`config.mk`:
```
export PLATFORM = asap7
export DESIGN_NAME = au_i2s_rx
export DESIGN_NICKNAME = d
export VERILOG_FILES = /design/src/rtl/user_pkg.sv /design/src/rtl/au_i2s_rx_fifo.sv /design/src/rtl/au_i2s_rx.sv
export SDC_FILE = /design/constraint.sdc
export NUM_CORES = 1
export LEC_CHECK = 0
export BUFFER_PORTS_ARGS = -buffer_cell BUFx2_ASAP7_75t_R
export CORE_MARGIN = 0.75
export CORE_UTILIZATION = 60
export CORNER = BC
export CTS_CLUSTER_SIZE = 16
export DETAILED_ROUTE_END_ITERATION = 16
export HOLD_SLACK_MARGIN = 12.0
export PLACE_DENSITY = 0.87
export RECOVER_POWER = 100
export SYNTH_ARGS = -nofsm -noshare
export SYNTH_HDL_FRONTEND = slang
export SYNTH_SLANG_ARGS = --single-unit
```
`constraint.sdc`:
```
# times in ps, capacitances in fF
create_clock -name clk_i -period 300 [get_ports clk_i]
set_input_delay 45 -clock clk_i [delete_from_list [all_inputs] [get_ports clk_i]]
set_output_delay 45 -clock clk_i [all_outputs]
set_load 1 [all_outputs]
```
`src/rtl/user_pkg.sv`:
```
// Shared constants and types for the audio I2S receiver slice.
// Stereo pairs are stored as a packed {left, right} struct.
package user_pkg;

   localparam int AuSampleWidth  = 16;
   localparam int AuI2sFifoDepth = 4;

   typedef struct packed {
      logic [AuSampleWidth-1:0] left;
      logic [AuSampleWidth-1:0] right;
   } au_stereo_t;

   typedef enum logic [1:0] {
      ST_IDLE,
      ST_SYNC,
      ST_SHIFT
   } au_rx_state_e;

endpackage

```
`src/rtl/au_i2s_rx_fifo.sv`:
```
// Stereo-pair FIFO with head-of-queue read, flush, and full/empty flags.
// Pointers carry one extra MSB so full and empty are distinguishable.
module au_i2s_rx_fifo
   import user_pkg::*;
#(
   parameter int Depth = AuI2sFifoDepth
) (
   input  logic       clk_i,
   input  logic       rst_ni,
   input  logic       flush,
   input  logic       push,
   input  logic       pop,
   input  au_stereo_t wdata,
   output au_stereo_t rdata,
   output logic       full,
   output logic       empty
);

   localparam int AddrW = $clog2(Depth);

   logic [AddrW:0] wptr;
   logic [AddrW:0] rptr;
   au_stereo_t     mem [Depth];
   logic           do_push;
   logic           do_pop;

   assign empty   = (wptr == rptr);
   assign full    = (wptr[AddrW] != rptr[AddrW]) && (wptr[AddrW-1:0] == rptr[AddrW-1:0]);
   assign do_pop  = pop && !empty;
   // When full, a same-cycle pop frees the head slot, which is the one being written.
   assign do_push = push && (!full || do_pop);
   assign rdata   = mem[rptr[AddrW-1:0]];

   always_ff @(posedge clk_i or negedge rst_ni) begin
      if (!rst_ni) begin
         wptr <= '0;
         rptr <= '0;
         mem  <= '{default: '0};
      end else if (flush) begin
         wptr <= '0;
         rptr <= '0;
      end else begin
         if (do_push) begin
            mem[wptr[AddrW-1:0]] <= wdata;
            wptr                 <= wptr + (AddrW+1)'(1);
         end
         if (do_pop) begin
            rptr <= rptr + (AddrW+1)'(1);
         end
      end
   end

endmodule

```
`src/rtl/au_i2s_rx.sv`:
```
// Stereo I2S receiver: oversampled on clk_i, deserializes left/right words, buffers pairs.
// Define AU_I2S_RX_DROP_CNT_EN to build the saturating dropped-pair counter on drop_cnt_o.
module au_i2s_rx
   import user_pkg::*;
#(
   parameter int SampleWidth = AuSampleWidth,
   parameter int FifoDepth   = AuI2sFifoDepth
) (
   input  logic                   clk_i,
   input  logic                   rst_ni,
   input  logic                   enable_i,
   input  logic                   clear_ovf_i,
   input  logic                   i2s_sck_i,
   input  logic                   i2s_ws_i,
   input  logic                   i2s_sd_i,
   output logic                   sample_valid_o,
   input  logic                   sample_ready_i,
   output logic [SampleWidth-1:0] sample_left_o,
   output logic [SampleWidth-1:0] sample_right_o,
   output logic                   overflow_o,
   output logic [15:0]            drop_cnt_o
);

   // state    | meaning
   // ST_IDLE  | disabled; deserializer and FIFO held clear
   // ST_SYNC  | waiting for a WS falling edge (left-channel start)
   // ST_SHIFT | deserializing words and pushing completed pairs

   localparam int CntW = $clog2(SampleWidth + 1);

   logic [1:0]             sck_sync;
   logic [1:0]             ws_sync;
   logic [1:0]             sd_sync;
   logic                   sck_prev;
   logic                   sck_rise;
   logic                   ws_q;
   logic                   sd_q;
   logic                   ws_prev;
   au_rx_state_e           state;
   au_rx_state_e           state_nxt;
   logic [SampleWidth-1:0] shift_reg;
   logic [SampleWidth-1:0] shift_nxt;
   logic [SampleWidth-1:0] left_word;
   logic [CntW-1:0]        bitcnt;
   logic                   ch;
   logic                   flush;
   logic                   bit_en;
   logic                   word_end;
   logic                   push;
   logic                   pop;
   logic                   drop;
   logic                   fifo_full;
   logic                   fifo_empty;
   logic                   overflow;
   au_stereo_t             push_data;
   au_stereo_t             head;

   // WS and SD are delayed alongside the registered rise strobe so all three stay aligned.
   always_ff @(posedge clk_i or negedge rst_ni) begin
      if (!rst_ni) begin
         sck_sync <= '0;
         ws_sync  <= '0;
         sd_sync  <= '0;
         sck_prev <= 1'b0;
         sck_rise <= 1'b0;
         ws_q     <= 1'b0;
         sd_q     <= 1'b0;
         ws_prev  <= 1'b0;
      end else begin
         sck_sync <= {sck_sync[0], i2s_sck_i};
         ws_sync  <= {ws_sync[0], i2s_ws_i};
         sd_sync  <= {sd_sync[0], i2s_sd_i};
         sck_prev <= sck_sync[1];
         sck_rise <= sck_sync[1] & ~sck_prev;
         ws_q     <= ws_sync[1];
         sd_q     <= sd_sync[1];
         if (sck_rise) begin
            ws_prev <= ws_q;
         end
      end
   end

   always_ff @(posedge clk_i or negedge rst_ni) begin
      if (!rst_ni) begin
         state <= ST_IDLE;
      end else begin
         state <= state_nxt;
      end
   end

   always_comb begin
      state_nxt = state;
      flush     = 1'b0;
      bit_en    = 1'b0;
      word_end  = 1'b0;
      case (state)
         ST_IDLE: begin
            flush = 1'b1;
            if (enable_i) state_nxt = ST_SYNC;
         end
         ST_SYNC: begin
            if (!enable_i) state_nxt = ST_IDLE;
            else if (sck_rise && !ws_q && ws_prev) state_nxt = ST_SHIFT;
         end
         ST_SHIFT: begin
            if (!enable_i) begin
               state_nxt = ST_IDLE;
            end else if (sck_rise) begin
               bit_en   = (bitcnt < CntW'(SampleWidth));
               word_end = (ws_q != ws_prev);
            end
         end
         default: state_nxt = ST_IDLE;
      endcase
   end

   // The shift register is cleared per word, so each bit is ORed in exactly once.
   assign shift_nxt = bit_en ? (shift_reg | (SampleWidth'(sd_q) << (CntW'(SampleWidth - 1) - bitcnt)))
                             : shift_reg;
   assign push      = word_end && ch;
   assign push_data = '{left: left_word, right: shift_nxt};

   always_ff @(posedge clk_i or negedge rst_ni) begin
      if (!rst_ni) begin
         shift_reg <= '0;
         bitcnt    <= '0;
         ch        <= 1'b0;
         left_word <= '0;
      end else if (state != ST_SHIFT) begin
         shift_reg <= '0;
         bitcnt    <= '0;
         ch        <= 1'b0;
         if (state == ST_IDLE) left_word <= '0;
      end else if (sck_rise && enable_i) begin
         if (word_end) begin
            if (!ch) left_word <= shift_nxt;
            shift_reg <= '0;
            bitcnt    <= '0;
            ch        <= ws_q;
         end else begin
            shift_reg <= shift_nxt;
            if (bit_en) bitcnt <= bitcnt + CntW'(1);
         end
      end
   end

   au_i2s_rx_fifo #(
      .Depth (FifoDepth)
   ) u_fifo (
      .clk_i  (clk_i),
      .rst_ni (rst_ni),
      .flush  (flush),
      .push   (push),
      .pop    (pop),
      .wdata  (push_data),
      .rdata  (head),
      .full   (fifo_full),
      .empty  (fifo_empty)
   );

   assign pop  = !fifo_empty && sample_ready_i;
   assign drop = push && fifo_full && !pop;

   // A drop in the same cycle as a clear wins, so the event is never lost.
   always_ff @(posedge clk_i or negedge rst_ni) begin
      if (!rst_ni) begin
         overflow <= 1'b0;
      end else if (drop) begin
         overflow <= 1'b1;
      end else if (clear_ovf_i) begin
         overflow <= 1'b0;
      end
   end

`ifdef AU_I2S_RX_DROP_CNT_EN
   logic [15:0] drop_cnt;

   always_ff @(posedge clk_i or negedge rst_ni) begin
      if (!rst_ni) begin
         drop_cnt <= '0;
      end else if (drop) begin
         if (clear_ovf_i) drop_cnt <= 16'd1;
         else if (drop_cnt != 16'hFFFF) drop_cnt <= drop_cnt + 16'd1;
      end else if (clear_ovf_i) begin
         drop_cnt <= '0;
      end
   end

   assign drop_cnt_o = drop_cnt;
`else
   assign drop_cnt_o = '0;
`endif

   assign sample_valid_o = !fifo_empty;
   assign sample_left_o  = head.left;
   assign sample_right_o = head.right;
   assign overflow_o     = overflow;

endmodule
```
# After elaboration in Yosys (flattened, before gate mapping)
# Cells that the tools add are included.
# totals
register_bits	186
word_cells	119
out_inout_bits	50
inputBits	8
# op_classes
reduce_logical	28
eq_ne	12
order_cmp	4
shifts	1
bitwise_logic	6
addsub	4
muxes	40
# op_table
cell	count
$mux W16	9
$bwmux W128	1
$mux W32	3
$bmux W32 S2	1
$demux W32 S2	1
$mux W5	4
$or A16 B16 Y16	1
$shl A1 B5 Y16	1
$mux W1	12
$mux W3	4
$logic_and A1 B1 Y1	11
$reduce_bool A2 Y1	5
$mux W2	4
$add A3 B1 Y3 const B	2
$ge A3 B3 Y1 const B	2
$ne A2 B2 Y1 const B	3
$not A2 Y3	2
$pmux W2 S3	1
$reduce_and A2 Y1	3
$add A5 B1 Y5 const B	1
$lt A5 B5 Y1 const B	1
$sub A4 B5 Y5 const A	1
$logic_not A1 Y1	4
$ne A2 B1 Y1 const B	2
14 further kinds	16

# Longest topological paths before layout
# Gate-level depths: netlist of run 1.
# logic_depth
ltp_word	9
ltp_mapped	8
depth_no_buf	4

# Cells and area by module
# Synthesis of run 1 repeated with hierarchy kept, for this count alone.
# hier_totals
cells_unflattened	1026
hier_area_um2	145.727
# modules_own_cells
mod	area_each_um2	cells_each	seq_area_each_um2	instances
au_i2s_rx_fifo	106.871	783	50.797	1
au_i2s_rx	38.856	243	19.712	1

# Worst setup path before layout of run 1
# OpenSTA, ideal clock, no wires.
# synth_path
path_kind	reg2reg
startpoint	reg ws_prev
endpoint	reg u_fifo.mem[15] (netlist name)
path_buffers	2
t_required_ps	285.3
stages_incl_launch_ff	7
setup_slack_ps	84.0
arrival_ps	201.4
synth_period_minus_slack_ps	216.0
setup_ps	14.7
path_cell_list	DFFASRHQNx1 XOR2x2 AND5x1 BUFx4f BUFx3 AO31x2 OA21x2
# synth_between
elab_chain_len	7
# synth_rtl
element	line_no	source
start, declared	au_i2s_rx.sv:38	logic ws_prev;
start signal, assigned	au_i2s_rx.sv:78	ws_prev <= ws_q;
$ne A1 B1 Y1	au_i2s_rx.sv:110	word_end = (ws_q != ws_prev);
$mux W1	au_i2s_rx.sv:108	end else if (sck_rise) begin
$mux W1	au_i2s_rx.sv:106	if (!enable_i) begin
$mux W1	au_i2s_rx.sv:96	case (state)
$logic_and A1 B1 Y1	au_i2s_rx.sv:120	assign push = word_end && ch;
$logic_and A1 B1 Y1	au_i2s_rx_fifo.sv:31	assign do_push = push && (!full || do_pop);
$reduce_and A2 Y1 (no source line)	--	
end signal, assigned by index	au_i2s_rx_fifo.sv:44	mem[wptr[AddrW-1:0]] <= wdata;
end, declared	au_i2s_rx_fifo.sv:23	au_stereo_t mem [Depth];
# Every way passes these cells.
# A chain may end at the register's enable or synchronous reset.

# Worst setup path after layout of run 1
# layout_path
startpoint	reg u_fifo.rptr[1]
endpoint	out sample_left_o[12]
# layout_between
elab_chain_len	4
# layout_rtl
element	line_no	source
start, declared	au_i2s_rx_fifo.sv:22	logic [AddrW:0] rptr;
start signal, assigned	au_i2s_rx_fifo.sv:48	rptr <= rptr + (AddrW+1)'(1);
$not A2 Y3 (implied by the code)	au_i2s_rx_fifo.sv:32	assign rdata = mem[rptr[AddrW-1:0]];
$bmux W32 S2	au_i2s_rx_fifo.sv:32	
$mux W32 (implied by the code) (2 in a row)	au_i2s_rx_fifo.sv:32	
end, declared	au_i2s_rx.sv:18	output logic [SampleWidth-1:0] sample_left_o,
# Every way passes these cells. The select of a mux whose other input is x is not followed.

==> impl_results.md, run 1 <==
- Skew-Pair Late Insertion Delay: ~65 ps
- Switching pwr: 497.4 uW
- H-tree level count: 4
- Switch share: roughly 33%
- Syn Std Cell Area: roughly 160 um^2
- Sink Count: between 150 and 200
- Routed M3 length: approximately 1700 um
- CP Cell Sequence: BUFx12 -> OA211x2 -> AO21x1 -> BUFx2
- Top Metal Used: M5
- LEAKAGE: roughly 97 nW
- Worst Path Required: ~260 ps
- Max-cap violations: 0
- Setup CP Type: register to primary output
- Min cycle time layout: roughly 340 ps
- First DRT Iteration DRCs: approximately 380
- Full die area: 315.7 um^2
- First-pass GRT wire length: around 5000 um
- Routability Congestion: a little under 0.6
- Drt total wl: 3232 um
- Gate power share: 4.9%
- TritonCTS clock tree: done
- Most frequent cells in the layout: DFFASRHQNx1 (186), TIEHIx1 (186), INVx1 (135)
- Clock-pin slew on the worst setup and hold paths: about 14 ps
- Starting Density: between 60% and 70%
- M2 WL: about 1000 um
- Yosys cell types: 36
- Num CTS Buffers: 17
- Antenna diodes: 0
- Worst VDD drop: about 0.004 V
- Routed vias/inst: roughly 7.9
- Clock Path Buffers: 2
- Vias in the first global route: 9712
- Largest net degree at the start of global routing: 83
- Cells after Synth: 1023
- Syn-to-layout area delta: 12.13%
- Worst slew pin tran: between 150 and 200 ps
- Post-Route Utilization: 67.61%
- Post-route ant nets: 0
- CP max stage cell: DFFASRHQNx1
- Worst Skew: 4.916 ps
- Final setup violation count: 22
- Fin. Hold Viols: 0
- Worst Path Max Fanout: 82
- RSZ-0062 raised after global routing: yes
- Max-slew headroom: about two fifths
- Outcome: complete, but fails checks
- Max FFs per register: 128
- YS warnings: 1
- Pwr dens: around 8400 nW/um^2
- Routed M4 length: approximately 440 um
- Critical Path Start Type: register
- Min Hold Slack: roughly 14 ps
- Int Power: between 1 and 1.5 mW
- Die W: between 15 and 20 um
- Io pins: a little under 60
- Flops & latches, synth: between 150 and 200
- Setup WS post-layout: -43.07 ps
- Core area: ~260 um^2
- Total Power: approximately 1.5 mW
- Crit-path max cell delay: between 50 and 60 ps
- Buf+Inv Stages, Crit Path: 2
- Slew Viols, Final: 0
- Final #Nets: approximately 1200
- Sequential area share after synthesis: ~44%
- Register share of total power: 41.7%
- Clock root buffer: BUFx4
- FMAX: 2915 MHz
- Die height: about 18 um
- Crit share post-route: 114.4%
- Avg Cell Area, Syn: approximately 0.16 um^2
- Top Family by Delay on Critical Path: compound AO/OA/AOI/OAI gates
- Hold WC Path Type: input pin to register
- Post-DP HPWL: roughly 2100 um
- Ratio of cells with drive above 1 in the final layout: between 30% and 40%
- Setup_tns: -585.5 ps
- Endpoint class of the critical path: primary output
- Via count: between 10000 and 15000
- Worst Path Arrival: roughly 300 ps
- Gr usage total: 12.35%
- TritonRoute pass-1 iters: 4
- Residual DRC: 0
- Total grt overflow: 0
- Violated checks: setup timing
- Port bufs: 41
- Clock power share: 53.3%
- Average wire per cell in the routed design: approximately 2.4 um
- Standard-cell rows: 60
path summary, 6_finish.rpt:
check,from,endpoint,slack (ps),depth (start not counted)
max reg2reg,u_fifo.wptr[0],u_fifo.mem[55],34,5
max,u_fifo.rptr[1],sample_left_o[12],-43,4
min,enable_i,state[0],14,3
min reg2reg,sd_sync[1],sd_q,31,1
max in group asynchronous,rst_ni,u_fifo.mem[41],123,4
min in group asynchronous,rst_ni,u_fifo.mem[122],33,3
Yosys cell counts:
master       number  area share, %
OR3x4             2           0.17
AND5x2            1           0.18
XNOR2x2           4           0.40
BUFx4f            1          0.073
OAI22x1          16            1.5
AND5x1            3           0.22
XOR2x2            4           0.40
INVx2             1          0.037
AND3x1           11           0.61
DFFASRHQNx1     186             44
OR2x2             3           0.17
AO32x1            3           0.22
OA31x2           16            2.2
XNOR2x1           1           0.11
OA211x2          34            2.5
NAND2x1          40            2.2
AO21x1           68            3.7
OA21x2           83            5.3
NOR2x1           53            2.9
TIELOx1           1          0.028
OR4x2             3           0.22
BUFx3            21            1.2
INVx1           135            3.7
OR5x1             3           0.22
OR3x1             5           0.28
AO211x2           1           0.15
BUFx2            80            3.7
AND4x1           66            4.2
TIEHIx1           1          0.028
OAI21x1           4           0.29
AOI21x1          67            4.9
OR4x1             6           0.39
OR5x2             2           0.17
BUFx6f            6           0.55
AND2x2           10           0.55
AO31x2           82             12
per-stage QoR:
stage	cells	setup slack, ps	cell area, um^2
3_5_place_dp	1307	48.94	169.2
3_3_place_gp	1307	51.12	169.2
6_report	1362	-43.07	178.0
4_1_cts	1355	2.159	177.6
2_1_floorplan	1223	83.99	167.5
5_1_grt	1362	-18.10	178.0
cells by family (layout without fill, tap and decap cells):
group | after synthesis | in the layout | share of synthesized area (%)
compound gates | 374 | 374 | 32.88
xor+xnor | 9 | 9 | 0.9183
buf+inv | 244 | 263 | 9.210
flops | 186 | 186 | 44.41
other cells | 2 | 202 | 0.05510
simple gates | 208 | 208 | 12.53
layer usage:
layer	GRT usage, %	up-vias
M3	26.69	935
M5	1.874	0
M6	0	0
M1	-	3766
M4	2.559	73
M2	29.13	6042
M7	0	-
power by group through the flow:
stage | combinational (mW) | sequential, mW | clock, mW
6_report | 0.0741 | 0.626 | 0.800
5_1_grt | 0.0791 | 0.625 | 0.829
4_1_cts | 0.0728 | 0.626 | 0.800
3_5_place_dp | 0.0683 | 0.643 | 0
3_3_place_gp | 0.0678 | 0.642 | 0
2_1_floorplan | 0.0491 | 0.641 | 0
repair_timing:
action / CTS / global route
setup endpoints to repair: 32 / 32
cloned: 0 / 1
hold endpoints to repair: 58 / 2
hold buffers: 15 / 2
setup buffers: 1 / 4
gates resized for setup: 6 / 6
pin swaps: 0 / 16
final cells by class:
type,instances,area (um^2)
Inverter,136,5.963
Timing Repair Buffer,95,8.442
Clock inverter,15,3.674
Tie cell,202,8.835
Multi-Input combinational cell,591,73.75
Sequential cell,186,70.51
Fill cell,1135,85.28
Tap cell,120,3.499
Clock buffer,17,3.368
tightest hold or removal path: cells and delay by family:
family | cells | cell delay [ps]
buffers and inverters | 2 | 30
and+or+nand+nor | 1 | 15
Power figures use the tool's default switching activity.
==> run 2, diff against run 1 <==
--- a/config.mk
+++ b/config.mk
@@ -6,13 +6,15 @@
 export NUM_CORES = 1
 export LEC_CHECK = 0
 export BUFFER_PORTS_ARGS = -buffer_cell BUFx2_ASAP7_75t_R
+export CELL_PAD_IN_SITES_DETAIL_PLACEMENT = 2
+export CELL_PAD_IN_SITES_GLOBAL_PLACEMENT = 2
 export CORE_MARGIN = 0.75
-export CORE_UTILIZATION = 60
+export CORE_UTILIZATION = 44
 export CORNER = BC
 export CTS_CLUSTER_SIZE = 16
 export DETAILED_ROUTE_END_ITERATION = 16
 export HOLD_SLACK_MARGIN = 12.0
-export PLACE_DENSITY = 0.87
+export PLACE_DENSITY = 0.89
 export RECOVER_POWER = 100
 export SYNTH_ARGS = -nofsm -noshare
 export SYNTH_HDL_FRONTEND = slang
==> impl_results.md, run 2 (synthesis gave the netlist of run 1 again) <==
- Worst Path Arrival: 255 ps (was 298 ps)
- Total grt overflow: 0 (unchanged)
- RSZ-0062 raised after global routing: yes (unchanged)
- Average wire per cell in the routed design: 2.699 um (was 2.373 um)
- Max FFs per register: 128 (unchanged)
- FILL cells: 2177 (was 1135)
- Port bufs: 41 (unchanged)
- TritonCTS clock tree: done (unchanged)
- Vias in the first global route: 10430 (was 9712)
- Post-Route Utilization: 49.35% (was 67.61%)
- Die W: 20.50 um (was 17.77 um)
- Ratio of cells with drive above 1 in the final layout: 30.22% (was 30.19%)
- CP max stage cell: DFFASRHQNx1 (unchanged)
- Endpoint class of the critical path: primary output (unchanged)
- Min cycle time layout: 299.6 ps (was 343.1 ps)
- H-tree level count: 4 (unchanged)
- Buf+Inv Stages, Crit Path: 3 (was 2)
- Antenna diodes: 0 (unchanged)
- Worst reg-to-reg path cell count: 5 (unchanged)
- Skew-Pair Late Insertion Delay: 67 ps (was 65 ps)
- Top Family by Delay on Critical Path: buffers and inverters (was compound AO/OA/AOI/OAI gates)
- Routability Congestion: 0.5663 (was 0.5844)
- Final setup violation count: 0 (was 22)
- Syn-to-layout area delta: 11.34% (was 12.13%)
- Crit share post-route: 99.86% (was 114.4%)
- Hold wc startpoint: clear_ovf_i (was enable_i)
- Clock Path Buffers: 2 (unchanged)
- Post-route cell area: 176.8 um^2 (was 178.0 um^2)
- Final #Nets: 1236 (was 1237)
- Standard-cell rows: 70 (was 60)
- Multi-input gate area: 73.75 um^2 (unchanged)
- Core area: 358.2 um^2 (was 263.3 um^2)
- Routed vias/inst: 7.801 (was 7.941)
- Full die area: 420.1 um^2 (was 315.7 um^2)
- Worst VDD drop: 0.004035 V (was 0.004034 V)
- Hold WC Path Type: input pin to register (unchanged)
- Num CTS Buffers: 17 (unchanged)
- WP depth: 6 (was 4)
- First-pass GRT wire length: 5760 um (was 5095 um)
- Worst slew pin tran: 242.7 ps (was 192.5 ps)
- R2r startpoint: sck_rise (was u_fifo.wptr[0])
- Outcome: completed (was complete, but fails checks)
- Slew Viols, Final: 0 (unchanged)
- Worst Skew: 5.844 ps (was 4.916 ps)
- Crit path launch: u_fifo.rptr[1] (unchanged)
- TritonRoute pass-1 iters: 4 (unchanged)
- Worst Path Max Fanout: 28 (was 82)
- Largest net degree at the start of global routing: 65 (was 83)
- Max-slew headroom: 24.16% (was 39.83%)
- Critical Path Start Type: register (unchanged)
- Clock-pin slew on the worst setup and hold paths: 14 ps (about the same)
- Pwr dens: 8241 nW/um^2 (was 8425 nW/um^2)
- Min Hold Slack: 18.01 ps (was 14.33 ps)
- Max-cap violations: 0 (unchanged)
- Post-route ant nets: 0 (unchanged)
- Gr usage total: 11.00% (was 12.35%)
- Hold Path Depth: 5 (was 3)
- Most frequent cells in the layout: DFFASRHQNx1 (186), TIEHIx1 (186), INVx1 (134) (was DFFASRHQNx1 (186), TIEHIx1 (186), INVx1 (135))
- Die height: 20.50 um (was 17.77 um)
- Worst Path Required: 255 ps (about the same)
- Via count: 10770 (was 10820)
- Crit Reg-Reg Endpoint: u_fifo.mem[38] (was u_fifo.mem[55])
- Placed Area: 169.7 um^2 (was 169.2 um^2)
- First DRT Iteration DRCs: 263 (was 381)
- Residual DRC: 0 (unchanged)
- Io pins: 58 (unchanged)
- Register-to-register setup slack: 31 ps (was 34 ps)
- CP Cell Sequence: BUFx10 -> BUFx12f -> NAND2x1 -> OA211x2 -> AO21x1 -> BUFx3 (was BUFx12 -> OA211x2 -> AO21x1 -> BUFx2)
- Register cell area after layout: 70.51 um^2 (unchanged)
- Starting Density: 44.32% (was 60.30%)
- Setup CP Type: register to primary output (unchanged)
- Drt total wl: 3728 um (was 3232 um)
- Fin. Hold Viols: 0 (unchanged)
- Sink Count: 186 (unchanged)
- Crit-path max cell delay: 50 ps (was 58 ps)
- LEAKAGE: 96.67 nW (was 97.29 nW)
- Clock root buffer: BUFx4 (unchanged)
- Post-DP HPWL: 2361 um (was 2107 um)
- FMAX: 3338 MHz (was 2915 MHz)
- Worst Hold Endpoint: overflow_o (was state[0])
==> run 2: worst max-delay path by stage <==
stage                               endpoint  slack [ps]
final                       sample_left_o[8]         0.4
after global placement        u_fifo.mem[43]          55
after global routing       sample_right_o[3]        -0.4
after floorplan               u_fifo.mem[15]          84
after CTS                 sample_right_o[10]         0.7
after detailed placement      u_fifo.mem[39]          54
==> run 2: per-stage QoR <==
stage                     instances  setup TNS (ps)  power (mW)  setup WS (ps)
after floorplan                1223               0      0.6906          83.99
after global placement         1328               0      0.7108          54.99
after detailed placement       1328               0      0.7115          53.54
after CTS                      1379               0       1.462         0.7055
after global routing           1381         -0.4188       1.498        -0.4188
final                          1381               0       1.457         0.4269
==> run 2: what timing repair did <==
action | in CTS | in global routing
cloned | 0 | 1
endpoints found under the hold margin | 36 | 0
setup buffers | 1 | 1
setup endpoints to repair | 26 | 30
resized for setup | 0 | 9
hold buffers | 18 | 0
pin swaps | 0 | 0
==> run 2: layout make-up <==
class / count / share of cell area [%]
clock buffers: 20 / 2.144
repair buffers: 94 / 4.726
multi-input cells: 591 / 41.72
well taps: 140 / 2.309
tie cells: 202 / 4.998
clock inverters: 12 / 0.8412
inverters: 136 / 3.381
flip-flops and latches: 186 / 39.88
==> run 2: metal layers <==
metal	routed length, um	GRT usage (%)	vias up
M1	-	-	3765
M2	1403	24.90	6397
M3	2022	24.31	538
M4	234	1.919	73
M5	67	2.143	0
M6	0	0	0
M7	0	0	-
==> run 2: power breakdown <==
| group | total, mW | switching [mW] | internal (mW) |
|---|---|---|---|
| combinational | 0.0749 | 0.0610 | 0.0138 |
| clock | 0.755 | 0.379 | 0.376 |
| sequential | 0.627 | 0.00394 | 0.623 |
| total | 1.46 | 0.444 | 1.01 |
==> run 2: tightest hold or removal path: stages <==
cell    delay [ps]
BUFx2           10
BUFx2           11
BUFx2           11
INVx1            5
AO32x1          13
==> run 3, diff against run 2 <==
--- a/config.mk
+++ b/config.mk
@@ -16,6 +16,7 @@
 export HOLD_SLACK_MARGIN = 12.0
 export PLACE_DENSITY = 0.89
 export RECOVER_POWER = 100
+export SKIP_CTS_REPAIR_TIMING = 1
 export SYNTH_ARGS = -nofsm -noshare
 export SYNTH_HDL_FRONTEND = slang
 export SYNTH_SLANG_ARGS = --single-unit
==> constraint.sdc (replaced) <==
# times in ps, capacitances in fF
create_clock -name clk_i -period 306 [get_ports clk_i]
set_input_delay 45.9 -clock clk_i [delete_from_list [all_inputs] [get_ports clk_i]]
set_output_delay 45.9 -clock clk_i [all_outputs]
set_load 1 [all_outputs]
==> impl_results.md, run 3 (synthesis gave the netlist of run 1 again) <==
- Outcome: completed (unchanged)
- Drt total wl: 3987 um (was 3728 um)
- Post-Route Utilization: 50.20% (was 49.35%)
- Routability Congestion: 0.5794 (was 0.5663)
- Slew Viols, Final: 0 (unchanged)
- Crit share post-route: 99.28%
- Max-slew headroom: 36.11% (was 24.16%)
- Skew-Pair Late Insertion Delay: 67 ps (about the same)
- Gate power share: 5.2% (was 5.1%)
- Average wire per cell in the routed design: 2.854 um (was 2.699 um)
- First DRT Iteration DRCs: 272 (was 263)
- RSZ-0062 raised after global routing: yes (unchanged)
- Min Hold Slack: 19.83 ps (was 18.01 ps)
- Final #Nets: 1252 (was 1236)
- Starting Density: 44.32% (unchanged)
- Switch share: 29.92% (was 30.47%)
- Top Family by Delay on Critical Path: buffers and inverters (unchanged)
- Fin. Hold Viols: 0 (unchanged)
- Post-DP HPWL: 2401 um (was 2361 um)
- Largest net degree at the start of global routing: 110 (was 65)
- Pwr dens: 8091 nW/um^2 (was 8241 nW/um^2)
- Register share of total power: 42.2% (was 43.1%)
- TritonRoute pass-1 iters: 4 (unchanged)
- Setup_tns: 0 ps (unchanged)
- Crit path launch: u_fifo.rptr[1] (unchanged)
- H-tree level count: 4 (unchanged)
- Gr usage total: 10.92% (was 11.00%)
- Vias in the first global route: 10130 (was 10430)
- Ratio of cells with drive above 1 in the final layout: 31.50% (was 30.22%)
- Buf+Inv Stages, Crit Path: 4 (was 3)
- Crit-path max cell delay: 55 ps (was 50 ps)
- Syn-to-layout area delta: 13.27% (was 11.34%)
- Die W: 20.50 um (unchanged)
- WP depth: 6 (unchanged)
- Io pins: 58 (unchanged)
- Clock power share: 52.6% (was 51.8%)
- Most frequent cells in the layout: DFFASRHQNx1 (186), TIEHIx1 (186), INVx1 (134) (unchanged)
- Endpoint class of the critical path: primary output (unchanged)
- Register-to-register setup slack: 32 ps (was 31 ps)
- Max FFs per register: 128 (unchanged)
- Standard-cell rows: 70 (unchanged)
- Core area: 358.2 um^2 (unchanged)
- Worst Path Arrival: 258 ps (was 255 ps)
- Critical path destination: sample_right_o[10] (was sample_left_o[8])
- Switching pwr: 435.4 uW (was 444.0 uW)
- Most used routing layer: M2 (unchanged)
- Via count: 11050 (was 10770)
- Full die area: 420.1 um^2 (unchanged)
- CP Cell Sequence: BUFx24 -> BUFx3 -> BUFx10 -> OA211x2 -> AO21x1 -> BUFx2 (was BUFx10 -> BUFx12f -> NAND2x1 -> OA211x2 -> AO21x1 -> BUFx3)
- Int Power: 1.020 mW (was 1.013 mW)
- Port bufs: 41 (unchanged)
- Num CTS Buffers: 17 (unchanged)
- Worst reg-to-reg path cell count: 7 (was 5)
- Setup CP Type: register to primary output (unchanged)
- Hold WC Path Type: input pin to register (unchanged)
- CP max stage cell: DFFASRHQNx1 (unchanged)
- Post-route ant nets: 0 (unchanged)
- TritonCTS clock tree: done (unchanged)
- First-pass GRT wire length: 5669 um (was 5760 um)
- Total grt overflow: 0 (unchanged)
- Clock Path Buffers: 2 (unchanged)
- Worst Path Required: 260 ps (was 255 ps)
- Min cycle time layout: 303.8 ps
- Total Power: 1.455 mW (was 1.457 mW)
- Max-cap violations: 0 (unchanged)
- Global routing usage on M2: 25.20% (was 24.90%)
- Residual DRC: 0 (unchanged)
- Worst Path Max Fanout: 24 (was 28)
- Routed vias/inst: 7.907 (was 7.801)
- M4 Resource Use GR: 1.834% (was 1.919%)
- FMAX: around 3300 MHz
- Clock-pin slew on the worst setup and hold paths: 14 ps (about the same)
- Final setup violation count: 0 (unchanged)
- LEAKAGE: 103.4 nW (was 96.67 nW)
- Crit Reg-Reg Endpoint: u_fifo.mem[6] (was u_fifo.mem[38])
- Sink Count: 186 (unchanged)
- Clock root buffer: BUFx4 (unchanged)
- Worst slew pin tran: 204.4 ps (was 242.7 ps)
- Worst Skew: 5.097 ps (was 5.844 ps)
- GR Layer Usage M3: 23.70% (was 24.31%)
- Die height: 20.50 um (unchanged)
- R2r startpoint: u_fifo.rptr[1] (was sck_rise)
- Critical Path Start Type: register (unchanged)
- Antenna diodes: 0 (unchanged)
- Worst VDD drop: 0.004371 V (was 0.004035 V)
run 3: cell type report:
cell class	count	area, um^2
clock buffers	21	4.082
clock inverters	11	1.210
fillers	2159	178.4
inverters	136	5.992
multi-input cells	591	74.04
flip-flops and latches	186	70.51
well taps	140	4.082
tie cells	202	8.835
repair buffers	110	11.10
run 3: worst min path at each step:
stage                   start              to  slack [ps]  depth (start not counted)
3_5_place_dp       sd_sync[1]            sd_q          32                          1
2_1_floorplan          rst_ni       bitcnt[0]          29                          0
5_1_grt           clear_ovf_i      overflow_o          17                          5
4_1_cts             i2s_sck_i     sck_sync[0]         -24                          1
3_3_place_gp       ws_sync[0]      ws_sync[1]          31                          1
6_report       sample_ready_i  u_fifo.rptr[0]          20                          4
run 3: metal layers:
layer,wire length (um),vias up
M5,76,0
M7,0,-
M2,1464,6587
M6,0,0
M4,260,77
M3,2185,585
M1,-,3797
run 3: power by group through the flow:
stage / Clock, mW / Sequential, mW / Combinational, mW
6_report: 0.765 / 0.615 / 0.0751
4_1_cts: 0.770 / 0.615 / 0.0684
3_3_place_gp: 0 / 0.630 / 0.0672
3_5_place_dp: 0 / 0.630 / 0.0678
2_1_floorplan: 0 / 0.629 / 0.0481
5_1_grt: 0.797 / 0.614 / 0.0808
run 3: tightest hold or removal path: stages:
cell     delay [ps]
BUFx2            12
INVx1             8
AO31x2           23
AOI21x1           8
run 3: stage by stage:
| step | instance area, um^2 | instances | setup WS (ps) |
|---|---|---|---|
| final | 179.8 | 1397 | 2.194 |
| after global routing | 179.8 | 1397 | -7.605 |
| after CTS | 175.4 | 1360 | -15.92 |
| after detailed placement | 170.1 | 1328 | 53.33 |
| after global placement | 170.1 | 1328 | 56.56 |
| after floorplan | 167.5 | 1223 | 89.99 |
